===== src/rtl/cache_pkg.sv =====
// Shared cache definitions: line geometry and the refill controller's state encoding.
package cache_pkg;

  localparam int CACHE_LINE_WORDS = 4;
  localparam int WORD_BYTE_BITS   = 2;

  typedef enum logic [1:0] {
    IDLE = 2'd0,
    WB   = 2'd1,
    FILL = 2'd2,
    RESP = 2'd3
  } refill_state_t;

endpackage


===== src/rtl/cache_refill_ctrl_line_buffer.sv =====
// Line assembly buffer: one register per word, asynchronously cleared, written
// one word at a time and presented as a packed line.
module line_buffer #(
  parameter int DATA_WIDTH = 32,
  parameter int LINE_WORDS = 4
) (
  input  logic                             clk,
  input  logic                             rst,
  input  logic                             we,
  input  logic [$clog2(LINE_WORDS)-1:0]    idx,
  input  logic [DATA_WIDTH-1:0]            wdata,
  output logic [LINE_WORDS*DATA_WIDTH-1:0] line_data
);

  logic [DATA_WIDTH-1:0] word_q [LINE_WORDS];
  logic [DATA_WIDTH-1:0] word_d [LINE_WORDS];

  always_comb begin
    for (int i = 0; i < LINE_WORDS; i++) word_d[i] = word_q[i];
    if (we) word_d[idx] = wdata;
  end

  always_ff @(posedge clk or posedge rst) begin
    if (rst) begin
      for (int i = 0; i < LINE_WORDS; i++) word_q[i] <= '0;
    end else begin
      for (int i = 0; i < LINE_WORDS; i++) word_q[i] <= word_d[i];
    end
  end

  always_comb begin
    for (int i = 0; i < LINE_WORDS; i++) line_data[i*DATA_WIDTH +: DATA_WIDTH] = word_q[i];
  end

endmodule


===== src/rtl/cache_refill_ctrl.sv =====
// Cache line refill / write-back controller: optional dirty-victim write-back,
// then a word-by-word line fetch, returned to the cache in a single response pulse.
module cache_refill_ctrl
  import cache_pkg::*;
#(
  parameter int ADDR_WIDTH = 32,
  parameter int DATA_WIDTH = 32,
  parameter int LINE_WORDS = CACHE_LINE_WORDS
) (
  input  logic                             clk,
  input  logic                             rst,
  input  logic                             req_valid,
  output logic                             req_ready,
  input  logic                             req_dirty,
  input  logic                             req_fill,
  input  logic [ADDR_WIDTH-1:0]            req_addr,
  input  logic [ADDR_WIDTH-1:0]            req_victim_addr,
  input  logic [LINE_WORDS*DATA_WIDTH-1:0] req_wdata,
  output logic                             resp_valid,
  output logic [LINE_WORDS*DATA_WIDTH-1:0] resp_rdata,
  output logic                             busy,
  output logic                             mem_req,
  output logic                             mem_we,
  output logic [ADDR_WIDTH-1:0]            mem_addr,
  output logic [DATA_WIDTH-1:0]            mem_wdata,
  input  logic                             mem_ack,
  input  logic [DATA_WIDTH-1:0]            mem_rdata
);

  localparam int BEAT_W = $clog2(LINE_WORDS);
  localparam int OFFS_W = BEAT_W + WORD_BYTE_BITS;
  localparam int LINE_W = LINE_WORDS * DATA_WIDTH;
  localparam logic [BEAT_W-1:0]     LAST_BEAT = BEAT_W'(LINE_WORDS - 1);
  localparam logic [ADDR_WIDTH-1:0] OFFS_MASK = ADDR_WIDTH'((64'd1 << OFFS_W) - 64'd1);

  refill_state_t         state_q, state_d;
  logic [BEAT_W-1:0]     beat_q, beat_d;
  logic                  fill_q, fill_d;
  logic [ADDR_WIDTH-1:0] fill_base_q, fill_base_d;
  logic [ADDR_WIDTH-1:0] victim_base_q, victim_base_d;
  logic [LINE_W-1:0]     wdata_q, wdata_d;
  logic [ADDR_WIDTH-1:0] beat_offs;
  logic [DATA_WIDTH-1:0] victim_word [LINE_WORDS];
  logic                  buf_we;

  // Next-state: beat wraps back to 0 after the last word, ready for the next phase.
  always_comb begin
    state_d       = state_q;
    beat_d        = beat_q;
    fill_d        = fill_q;
    fill_base_d   = fill_base_q;
    victim_base_d = victim_base_q;
    wdata_d       = wdata_q;
    case (state_q)
      IDLE: begin
        if (req_valid) begin
          fill_base_d   = req_addr & ~OFFS_MASK;
          victim_base_d = req_victim_addr & ~OFFS_MASK;
          wdata_d       = req_wdata;
          fill_d        = req_fill;
          beat_d        = '0;
          if (req_dirty)     state_d = WB;
          else if (req_fill) state_d = FILL;
          else               state_d = RESP;
        end
      end
      WB: begin
        if (mem_ack) begin
          beat_d = beat_q + 1'b1;
          if (beat_q == LAST_BEAT) state_d = fill_q ? FILL : RESP;
        end
      end
      FILL: begin
        if (mem_ack) begin
          beat_d = beat_q + 1'b1;
          if (beat_q == LAST_BEAT) state_d = RESP;
        end
      end
      default: state_d = IDLE;
    endcase
  end

  always_ff @(posedge clk or posedge rst) begin
    if (rst) begin
      state_q <= IDLE;
      beat_q  <= '0;
      fill_q  <= 1'b0;
    end else begin
      state_q <= state_d;
      beat_q  <= beat_d;
      fill_q  <= fill_d;
    end
  end

  // Request payload only matters once a request is accepted, so it carries no reset.
  always_ff @(posedge clk) begin
    fill_base_q   <= fill_base_d;
    victim_base_q <= victim_base_d;
    wdata_q       <= wdata_d;
  end

  assign beat_offs = ADDR_WIDTH'({beat_q, {WORD_BYTE_BITS{1'b0}}});

  always_comb begin
    for (int i = 0; i < LINE_WORDS; i++) victim_word[i] = wdata_q[i*DATA_WIDTH +: DATA_WIDTH];
  end

  // Memory outputs decode straight from state so an async reset drops mem_req at once.
  always_comb begin
    mem_req   = 1'b0;
    mem_we    = 1'b0;
    mem_addr  = '0;
    mem_wdata = '0;
    case (state_q)
      WB: begin
        mem_req   = 1'b1;
        mem_we    = 1'b1;
        mem_addr  = victim_base_q + beat_offs;
        mem_wdata = victim_word[beat_q];
      end
      FILL: begin
        mem_req  = 1'b1;
        mem_addr = fill_base_q + beat_offs;
      end
      default: ;
    endcase
  end

  assign buf_we     = (state_q == FILL) && mem_ack;
  assign resp_valid = (state_q == RESP);
  assign busy       = (state_q != IDLE);
  assign req_ready  = (state_q == IDLE);

  line_buffer #(
    .DATA_WIDTH (DATA_WIDTH),
    .LINE_WORDS (LINE_WORDS)
  ) u_line_buffer (
    .clk       (clk),
    .rst       (rst),
    .we        (buf_we),
    .idx       (beat_q),
    .wdata     (mem_rdata),
    .line_data (resp_rdata)
  );

endmodule


===== config.mk =====
export PLATFORM = ihp-sg13g2
export DESIGN_NAME = cache_refill_ctrl
export DESIGN_NICKNAME = d
export VERILOG_FILES = /design/src/rtl/cache_pkg.sv /design/src/rtl/cache_refill_ctrl_line_buffer.sv /design/src/rtl/cache_refill_ctrl.sv
export SDC_FILE = /design/constraint.sdc
export NUM_CORES = 1
export LEC_CHECK = 0
export BUFFER_PORTS_ARGS = -buffer_cell sg13g2_buf_2
export CORE_ASPECT_RATIO = 0.9
export CORE_MARGIN = 20
export CORE_UTILIZATION = 50
export CTS_BUF_LIST = sg13g2_buf_8
export DETAILED_ROUTE_END_ITERATION = 8
export PLACE_DENSITY = 0.79
export SYNTH_ARGS = -nofsm -noshare
export SYNTH_HDL_FRONTEND = slang
export SYNTH_SLANG_ARGS = --single-unit
export TNS_END_PERCENT = 30

===== constraint.sdc =====
create_clock -name clk -period 5.81 [get_ports clk]
set_input_delay 0.2905 -clock clk [delete_from_list [all_inputs] [get_ports clk]]
set_output_delay 0.2905 -clock clk [all_outputs]
set_load 0.05 [all_outputs]

==> results.yml, run 1 <==
placement:
  post-place-cells: 1481
  place_congestion: 0.647
  hpwl_um: 42700
  dp_slack_ps: 3710
  port_buffers: 416
  place_area_um2: 29300
grt:
  grt_pass1_wl_um: 75300
  grt_util_metal3_pct: 16.4
  grt_pass1_vias: 9563
  antenna_found_initial: 0
  grt_util_all_layers_pct: 9.61
  top_usage_layer: "Metal2"
  grt_max_degree: 9
  grt_util_metal4_pct: 0.146
  overflow: 0
  grtUsagemetal2_pct: 22.6
sta:
  clock.fmax_mhz: 434
  drv_fanout: 0
  setup_viol: 0
  fin_crit_sh_pct: 39.6
  min_period_ps: 2300
  finalHoldViolCount: 0
  tightestPinTransition_ps: 514
  holdWs_ps: 200
  fin_ws_ps: 3510
  maxSlewViolCount: 0
  rsz0062_at_grt: "no"
  finClkSkew_ps: 4.99
  relSlewSlack_pct: 79.5
  finalSetupTns_ps: 0
layout:
  post-route-util_pct: 62.7
  design_area_um2: 30500
  drive_gt1_share_pct: 31.1
  final_cells: 1531
  n_fill_cell: 2277
  regArea_um2: 15500
  layout.nets: 1762
  area_growth_pct: 23.0
  num_antenna_cells: 0
  multi_input_area_um2: 7820
clocking:
  cts_max_level: 3
  cts_tree: "done"
  clockBufferDepth: 3
  insertion_delay_ps: 280
  path_clk_slew_ps: 30
  cts_resized: 0
  cts_num_sinks: 317
  cts_setup_buffers: 0
  cts-root-buf: "buf_8"
  cts-buffers-inserted: 49
  ctsHoldBuffers: 0
pwr:
  p_clk_share_pct: 12.5
  p_int_mw: 6.41
  comb_power_share_pct: 36.3
  power_leakage_nw: 1360
  finalPower_mw: 9.25
  p_per_area_nw_per_um2: 303
  p_switching_mw: 2.84
  ir_worst_vdd_v: 0.00422
  switching_share_pct: 30.7
  p_seq_share_pct: 51.2
logic_synthesis:
  ys_top_cells_by_area: "dfrbpq_1, mux2_1, mux4_1"
  netlist_area_um2: 24800
  syn_avg_cell_area_um2: 29.3
  yosysWarnings: 1
  synth_cells: 847
  ys_types: 28
  synth_top_area_share_pct: 62.6
  synth-seq-cells: 317
  yosysTopAreaCell: "dfrbpq_1"
  yosysSeqAreaShare_pct: 62.6
  ys.flop_type: "dfrbpq_1"
setup_path:
  cp_slowest_cell: "buf_1"
  ff2ff_setup_slack_ps: 3720
  crit_chain: "buf_1, buf_1, buf_1, mux4_1, and2_1, buf_2"
  cp_data_arrival_time_ps: 2010
  crit_top_cell: "buf_1"
  critPathMaxStageDelay_ps: 400
  end_kind: "primary output"
  worstRegToRegCells: 10
  cp-start-kind: "flop"
  r2r_start: "state_q[0]$_DFFE_PP0P_"
  worst-setup-path-type: "reg -> out"
  reg2reg_to: "wdata_q[24]$_DFFE_PP_"
  required_ps: 5520
  cp_max_fo: 8
drt:
  antenna_left: 0
  drc: 0
  viasPerCell: 5.53
  wl_metal3_um: 24200
  wl_metal2_um: 27000
  dr_wl_metal4_um: 738
  vias: 8461
  drt_iter0_drc: 354
  drt-wirelength-per-cell_um: 33.9
  dr.pass1.iters: 4
  drt-total-wl_um: 51900
die:
  core_area_um2: 48700
  dieArea_um2: 69100
  fp.dieW_um: 275
  boundaryPins: 427
  nWellTaps: 0
  floorplan.initialDensity_pct: 51.0
  rows: 55
  die_y_um: 251
run:
  drv_cap: 0
min_path:
  holdCritPathClass: "in -> reg"
  min-delay-start: "req_addr[21]"
  hold_depth: 2
  min_to: "fill_base_q[21]$_DFFE_PP_"
run_status:
  status: "finished, final reports clean"
registers in the layout, summed over array words and instances, names as in the netlist:
register / count
u_line_buffer.line_data: 128
wdata_q: 128
fill_base_q: 28
victim_base_q: 28
beat_q: 2
state_q: 2
fill_q: 1
how the worst max path moves through the flow:
stage	startpoint	end	cells past startpoint
5_1_grt	state_q[0]$_DFFE_PP0P_	mem_wdata[24]	8
6_report	beat_q[1]$_DFFE_PP0P_	mem_wdata[11]	6
2_1_floorplan	rst	beat_q[0]$_DFFE_PP0P_	1
4_1_cts	beat_q[1]$_DFFE_PP0P_	mem_wdata[11]	6
3_5_place_dp	state_q[0]$_DFFE_PP0P_	wdata_q[24]$_DFFE_PP_	10
3_3_place_gp	mem_ack	u_line_buffer.line_data[13]$_DFFE_PP0P_	7
power by group through the flow:
stage          logic (mW)  clock network [mW]  registers [mW]
6_report             3.36                1.16            4.74
5_1_grt              3.54                1.24            4.82
4_1_cts              3.38                1.17            4.75
3_5_place_dp         3.36                   0            4.77
3_3_place_gp         3.33                   0            4.74
2_1_floorplan        2.04                   0            5.25
layer usage:
layer,share of wire [%],vias up
Metal3,47,86
Metal1,-,4501
Metal4,1.4,0
Metal5,0,-
Metal2,52,3874
cells in the final DEF, fill, tap and decap left out:
cell type    n
tiehi      184
buf_2      416
a21oi_1      4
mux4_1      32
nand2_1      1
inv_4        1
xor2_1       1
mux2_1     311
nand3_1      3
mux2_2       2
or2_2        1
a22oi_1     28
nand2b_1     4
tielo        2
dfrbpq_1   317
a221oi_1     3
o21ai_1      2
buf_1       93
nor2b_1      2
nor3_2       2
nor2_2       1
inv_1       33
nand2_2      2
and2_1      35
nor4_2       1
buf_8       50
synthesized netlist by cell type (2+ instances only):
cell	instances
dfrbpq_1	317
mux2_1	311
and2_1	35
inv_1	33
mux4_1	32
a22oi_1	28
buf_8	16
buf_1	15
buf_16	13
buf_4	9
buf_2	6
a21oi_1	4
nand2b_1	4
a221oi_1	3
nand3_1	3
mux2_2	2
nand2_2	2
nor2b_1	2
nor3_2	2
o21ai_1	2
critical path, delay by kind of cell (launching register included):
| kind | cells | cell delay [ps] |
|---|---|---|
| buffers and inverters | 4 | 1100 |
| and+or+nand+nor | 1 | 90 |
| DFF | 1 | 210 |
| muxes | 1 | 320 |
final cells by class:
cell class	count	area share, %
clock buffer	50	3.86
inverter	34	0.624
multi-input combinational	435	25.6
sequential	317	50.9
tie	186	4.42
timing repair buffer	509	14.6
cell families after synthesis:
logic type	share of synthesized area, %
muxes	27.8
buffers and inverters	5.85
AOI/OAI and AO/OA	1.62
DFF	62.6
other	0.0585
xor gates and xnor gates	0.0585
and+or+nand+nor	2.03
(Power assumes the default switching activity.)
==> run 2: changes to the inputs <==
--- a/config.mk
+++ b/config.mk
@@ -8,7 +8,7 @@
 export BUFFER_PORTS_ARGS = -buffer_cell sg13g2_buf_2
 export CORE_ASPECT_RATIO = 0.9
 export CORE_MARGIN = 20
-export CORE_UTILIZATION = 50
+export CORE_UTILIZATION = 48
 export CTS_BUF_LIST = sg13g2_buf_8
 export DETAILED_ROUTE_END_ITERATION = 8
 export PLACE_DENSITY = 0.79
==> constraint.sdc (replaced) <==
create_clock -name clk -period 2.1 [get_ports clk]
set_input_delay 0.105 -clock clk [delete_from_list [all_inputs] [get_ports clk]]
set_output_delay 0.105 -clock clk [all_outputs]
set_load 0.05 [all_outputs]
==> run 2 against run 1 <==
Net effect: sequential power rose to 2.8 times the previous value; largest cell class unchanged; highest routed layer is now Metal5; critical endpoint is now mem_addr[11]; via count rose by 15%; wire length grew 17%.
==> results.yml, run 2 (synthesis results as in run 1) <==
drt:
  drc: 0
  dr_wl_metal4_um: 2470
  drt-wirelength-per-cell_um: 35.4
  wl_metal3_um: 26100
  route.top_layer_used: "Metal5"
  antenna_left: 0
  drt-total-wl_um: 60600
  dr.pass1.iters: 4
  viasPerCell: 5.68
  vias: 9725
  drt_iter0_drc: 629
  wl_metal2_um: 32000
min_path:
  min_to: "wdata_q[38]$_DFFE_PP_"
  min-delay-start: "req_wdata[38]"
  hold_depth: 2
  holdCritPathClass: "in -> reg"
sta:
  finClkSkew_ps: 5.20
  clock.fmax_mhz: 534
  setup_viol: 0
  finalHoldViolCount: 0
  min_period_ps: 1870
  fin_crit_sh_pct: 89.2
  tightestPinTransition_ps: 474
  drv_fanout: 0
  finalSetupTns_ps: 0
  rsz0062_at_grt: "no"
  maxSlewViolCount: 0
  relSlewSlack_pct: 81.1
pwr:
  finalPower_mw: 26.1
  power_leakage_nw: 1390
  p_per_area_nw_per_um2: 783
  ir_worst_vdd_v: 0.00945
setup_path:
  worstRegToRegCells: 7
  required_ps: 2000
  cp_max_fo: 8
  worst-setup-path-type: "reg -> out"
  end_kind: "primary output"
  cp-start-kind: "flop"
  reg2reg_to: "wdata_q[79]$_DFFE_PP_"
  ff2ff_setup_slack_ps: 560
  r2r_start: "state_q[0]$_DFFE_PP0P_"
  cp_data_arrival_time_ps: 1770
  crit_start: "state_q[0]$_DFFE_PP0P_"
die:
  die_y_um: 256
  rows: 56
  fp.dieW_um: 280
  core_area_um2: 50700
  boundaryPins: 427
  dieArea_um2: 71500
  nWellTaps: 0
  floorplan.initialDensity_pct: 49.0
clocking:
  cts_max_level: 3
  cts_tree: "done"
  clockBufferDepth: 3
  cts_resized: 0
  ctsHoldBuffers: 136
  cts-root-buf: "buf_8"
  cts-buffers-inserted: 49
  path_clk_slew_ps: 30
  insertion_delay_ps: 290
  cts_setup_buffers: 0
  cts_num_sinks: 317
grt:
  grt_util_all_layers_pct: 10.3
  overflow: 0
  grt_pass1_wl_um: 83200
  antenna_found_initial: 0
  grt_max_degree: 9
  grt_pass1_vias: 10400
layout:
  layout.cells.most_common: "buf_2"
  drive_gt1_share_pct: 28.4
  layout.nets: 1944
  num_antenna_cells: 0
  area_growth_pct: 34.5
  mostFrequentLayoutCells: "buf_2, dfrbpq_1, mux2_1"
  design_area_um2: 33400
run:
  drv_cap: 0
run_status:
  status: "finished, final reports clean"
placement:
  place_congestion: 0.594
  place_area_um2: 29500
  hpwl_um: 43800
  port_buffers: 416
run 2: cell count changes in the layout (fill, tap and decap cells not counted):
cell,change
buf_8,+1
inv_1,-1
inv_2,+1
buf_1,+7
dlygate4sd3_1,+165
buf_4,+1
buf_2,+8
run 2: report_power, final:
part	internal, mW	total, mW	switching, mW
registers	12.1	13.2	1.09
logic	4.10	9.73	5.63
clock network	1.76	3.21	1.46
total	18.0	26.1	8.18
run 2: worst max-delay path by stage:
stage	end	depth (start not counted)
after detailed placement	mem_wdata[6]	6
after global placement	mem_wdata[3]	6
final	mem_addr[11]	7
after floorplan	beat_q[0]$_DFFE_PP0P_	1
after CTS	mem_wdata[6]	6
after global routing	mem_wdata[12]	6
run 2: final cells by class:
type,instances,area (um^2)
tie cells,186,1350
multi-input cells,435,7820
clock buffers,50,1180
inverters,34,192
flip-flops and latches,317,15500
fillers,2128,17300
repair buffers,691,7300
run 2: critical path: stages, from the launching register on:
cell      delay (ps)
dfrbpq_1         220
buf_1            170
nor2b_1          440
buf_2            230
buf_2            140
a22oi_1          100
inv_1             50
buf_2            150
run 2: metrics by stage:
stage	util (%)	std cells	hold WS, ps	setup slack, ps
after floorplan	-	1031	229	625
after global placement	58.2	1498	297	490
after detailed placement	58.2	1498	298	489
after CTS	64.9	1684	0.114	163
after global routing	65.8	1713	-3.37	33.2
final	65.8	1713	25.0	226
run 2: layer usage:
metal / vias to the layer above / GRT usage (%)
Metal5: - / 0
Metal4: 3 / 0.419
Metal3: 248 / 16.3
Metal2: 4597 / 25.2
Metal1: 4877 / -
==> run 3: changes to the inputs <==
--- a/config.mk
+++ b/config.mk
@@ -5,13 +5,12 @@
 export SDC_FILE = /design/constraint.sdc
 export NUM_CORES = 1
 export LEC_CHECK = 0
-export BUFFER_PORTS_ARGS = -buffer_cell sg13g2_buf_2
+export BUFFER_PORTS_ARGS = -buffer_cell sg13g2_buf_1
 export CORE_ASPECT_RATIO = 0.9
 export CORE_MARGIN = 20
-export CORE_UTILIZATION = 48
+export CORE_UTILIZATION = 35
 export CTS_BUF_LIST = sg13g2_buf_8
 export DETAILED_ROUTE_END_ITERATION = 8
-export PLACE_DENSITY = 0.79
 export SYNTH_ARGS = -nofsm -noshare
 export SYNTH_HDL_FRONTEND = slang
 export SYNTH_SLANG_ARGS = --single-unit
==> run 3 against run 2 <==
Net effect: fmax increased by 2.5%; global-route usage decreased by 2.4 points; first-iteration DRC count decreased by 40%; setup slack improved by 46 ps; power decreased by 0.93%; sequential power about the same; non-clock buffer count increased by 2; clock power about the same; critical endpoint is now mem_wdata[17]; largest cell class unchanged; largest power group unchanged.
==> results.yml, run 3 (synthesis results as in run 1) <==
placement:
  hpwl_um: 45200
  place_congestion: 0.604
  port_buffers: 416
  post-place-cells: 1497
setup_path:
  r2r_start: "state_q[1]$_DFFE_PP0P_"
  ff2ff_setup_slack_ps: 570
  crit_start: "beat_q[1]$_DFFE_PP0P_"
  end_kind: "primary output"
  cp-start-kind: "flop"
  cp_max_fo: 8
  required_ps: 2000
  worst-setup-path-type: "reg -> out"
  cp_data_arrival_time_ps: 1720
layout:
  num_antenna_cells: 0
  final_cells: 1716
  mostFrequentLayoutCells: "buf_1, dfrbpq_1, mux2_1"
  layout.cells.most_common: "buf_1"
  area_growth_pct: 32.7
  layout.nets: 1946
  drive_gt1_share_pct: 5.36
pwr:
  p_switching_mw: 8.07
  p_per_area_nw_per_um2: 786
  power_leakage_nw: 2570
  comb_power_share_pct: 36.8
  ir_worst_vdd_v: 0.0166
  p_seq_share_pct: 50.8
  switching_share_pct: 31.2
  p_int_mw: 17.8
  p_clk_share_pct: 12.4
drt:
  wl_metal3_um: 29200
  drt-wirelength-per-cell_um: 33.9
  drc: 0
  drt_iter0_drc: 379
  antenna_left: 0
  dr.pass1.iters: 5
  dr_wl_metal4_um: 632
  viasPerCell: 5.41
  vias: 9290
  wl_metal2_um: 28300
  drt-total-wl_um: 58200
run_status:
  status: "finished, final reports clean"
clocking:
  cts-buffers-inserted: 49
  insertion_delay_ps: 290
  cts-root-buf: "buf_8"
  cts_tree: "done"
  cts_setup_buffers: 0
  clockBufferDepth: 3
  path_clk_slew_ps: 30
  cts_num_sinks: 317
  cts_max_level: 3
grt:
  grt_pass1_vias: 10500
  grt_pass1_wl_um: 83800
  antenna_found_initial: 0
  grt_util_all_layers_pct: 7.89
  grt_max_degree: 9
  overflow: 0
die:
  dieArea_um2: 93800
  die_y_um: 293
  fp.dieW_um: 321
  nWellTaps: 0
  floorplan.initialDensity_pct: 35.5
  rows: 66
  core_area_um2: 69900
  boundaryPins: 427
sta:
  finClkSkew_ps: 9.56
  clock.fmax_mhz: 547
  finalHoldViolCount: 0
  finalSetupTns_ps: 0
  setup_viol: 0
  fin_crit_sh_pct: 87.0
  min_period_ps: 1830
  drv_fanout: 0
  tightestPinTransition_ps: 454
  maxSlewViolCount: 0
  relSlewSlack_pct: 81.9
  rsz0062_at_grt: "no"
run:
  drv_cap: 0
min_path:
  holdCritPathClass: "in -> reg"
  min-delay-start: "req_wdata[84]"
run 3: cell types whose count changed in the layout (fill, tap and decap cells not counted), sizes merged:
cell and change:
buf -2, dlygate4sd3 +3, inv +2
run 3: final timing paths:
| path | cells past startpoint | endpoint |
|---|---|---|
| max | 5 | mem_wdata[17] |
| min | 2 | wdata_q[84]$_DFFE_PP_ |
| max reg2reg | 6 | u_line_buffer.line_data[65]$_DFFE_PP0P_ |
| min reg2reg | 1 | u_line_buffer.line_data[39]$_DFFE_PP0P_ |
| max in group asynchronous | 5 | u_line_buffer.line_data[8]$_DFFE_PP0P_ |
| min in group asynchronous | 3 | u_line_buffer.line_data[6]$_DFFE_PP0P_ |
run 3: power groups by stage:
stage,sequential (mW),combinational [mW],clock (mW)
2_1_floorplan,14.5,5.64,0
3_3_place_gp,13.2,9.30,0
3_5_place_dp,13.3,9.35,0
4_1_cts,13.2,9.59,3.28
5_1_grt,13.4,10.1,3.49
6_report,13.2,9.52,3.22
run 3: timing repair:
action,4_1_cts,5_1_grt
resized for setup,0,1
endpoints found under the setup margin,0,3
hold buffers,160,8
hold endpoints to repair,160,8
run 3: final cells by class:
cell class | instances | area (um^2)
Fill cell | 3816 | 37000
Sequential cell | 317 | 15500
Multi-Input combinational cell | 435 | 7820
Timing Repair Buffer | 693 | 6880
Tie cell | 186 | 1350
Clock buffer | 49 | 1160
Inverter | 34 | 192
Clock inverter | 2 | 12.7
run 3: through the flow:
stage / setup WS, ps / cell area (um^2) / hold slack (ps) / total power [mW] / util, %
after global placement: 456 / 29000 / 295 / 22.5 / 41.5
after CTS: 85.9 / 32800 / 0.492 / 26.0 / 46.9
final: 272 / 32900 / 26.2 / 25.9 / 47.1
after detailed placement: 429 / 29000 / 296 / 22.6 / 41.5
after floorplan: 625 / 26200 / 229 / 20.1 / -
after global routing: 90.5 / 32900 / 0.395 / 27.0 / 47.1
run 3: critical path, stage by stage, from the launching register on:
cell	delay, ps
dfrbpq_1	310
buf_2	190
buf_1	340
mux4_1	320
and2_1	80
buf_1	180
run 3: layer usage:
metal | track usage (%) | vias to the layer above | part of all wire (%)
Metal2 | 17.5 | 4346 | 49
Metal1 | - | 4880 | -
Metal4 | 0.101 | 0 | 1.1
Metal3 | 14.3 | 64 | 50
Metal5 | 0 | - | 0
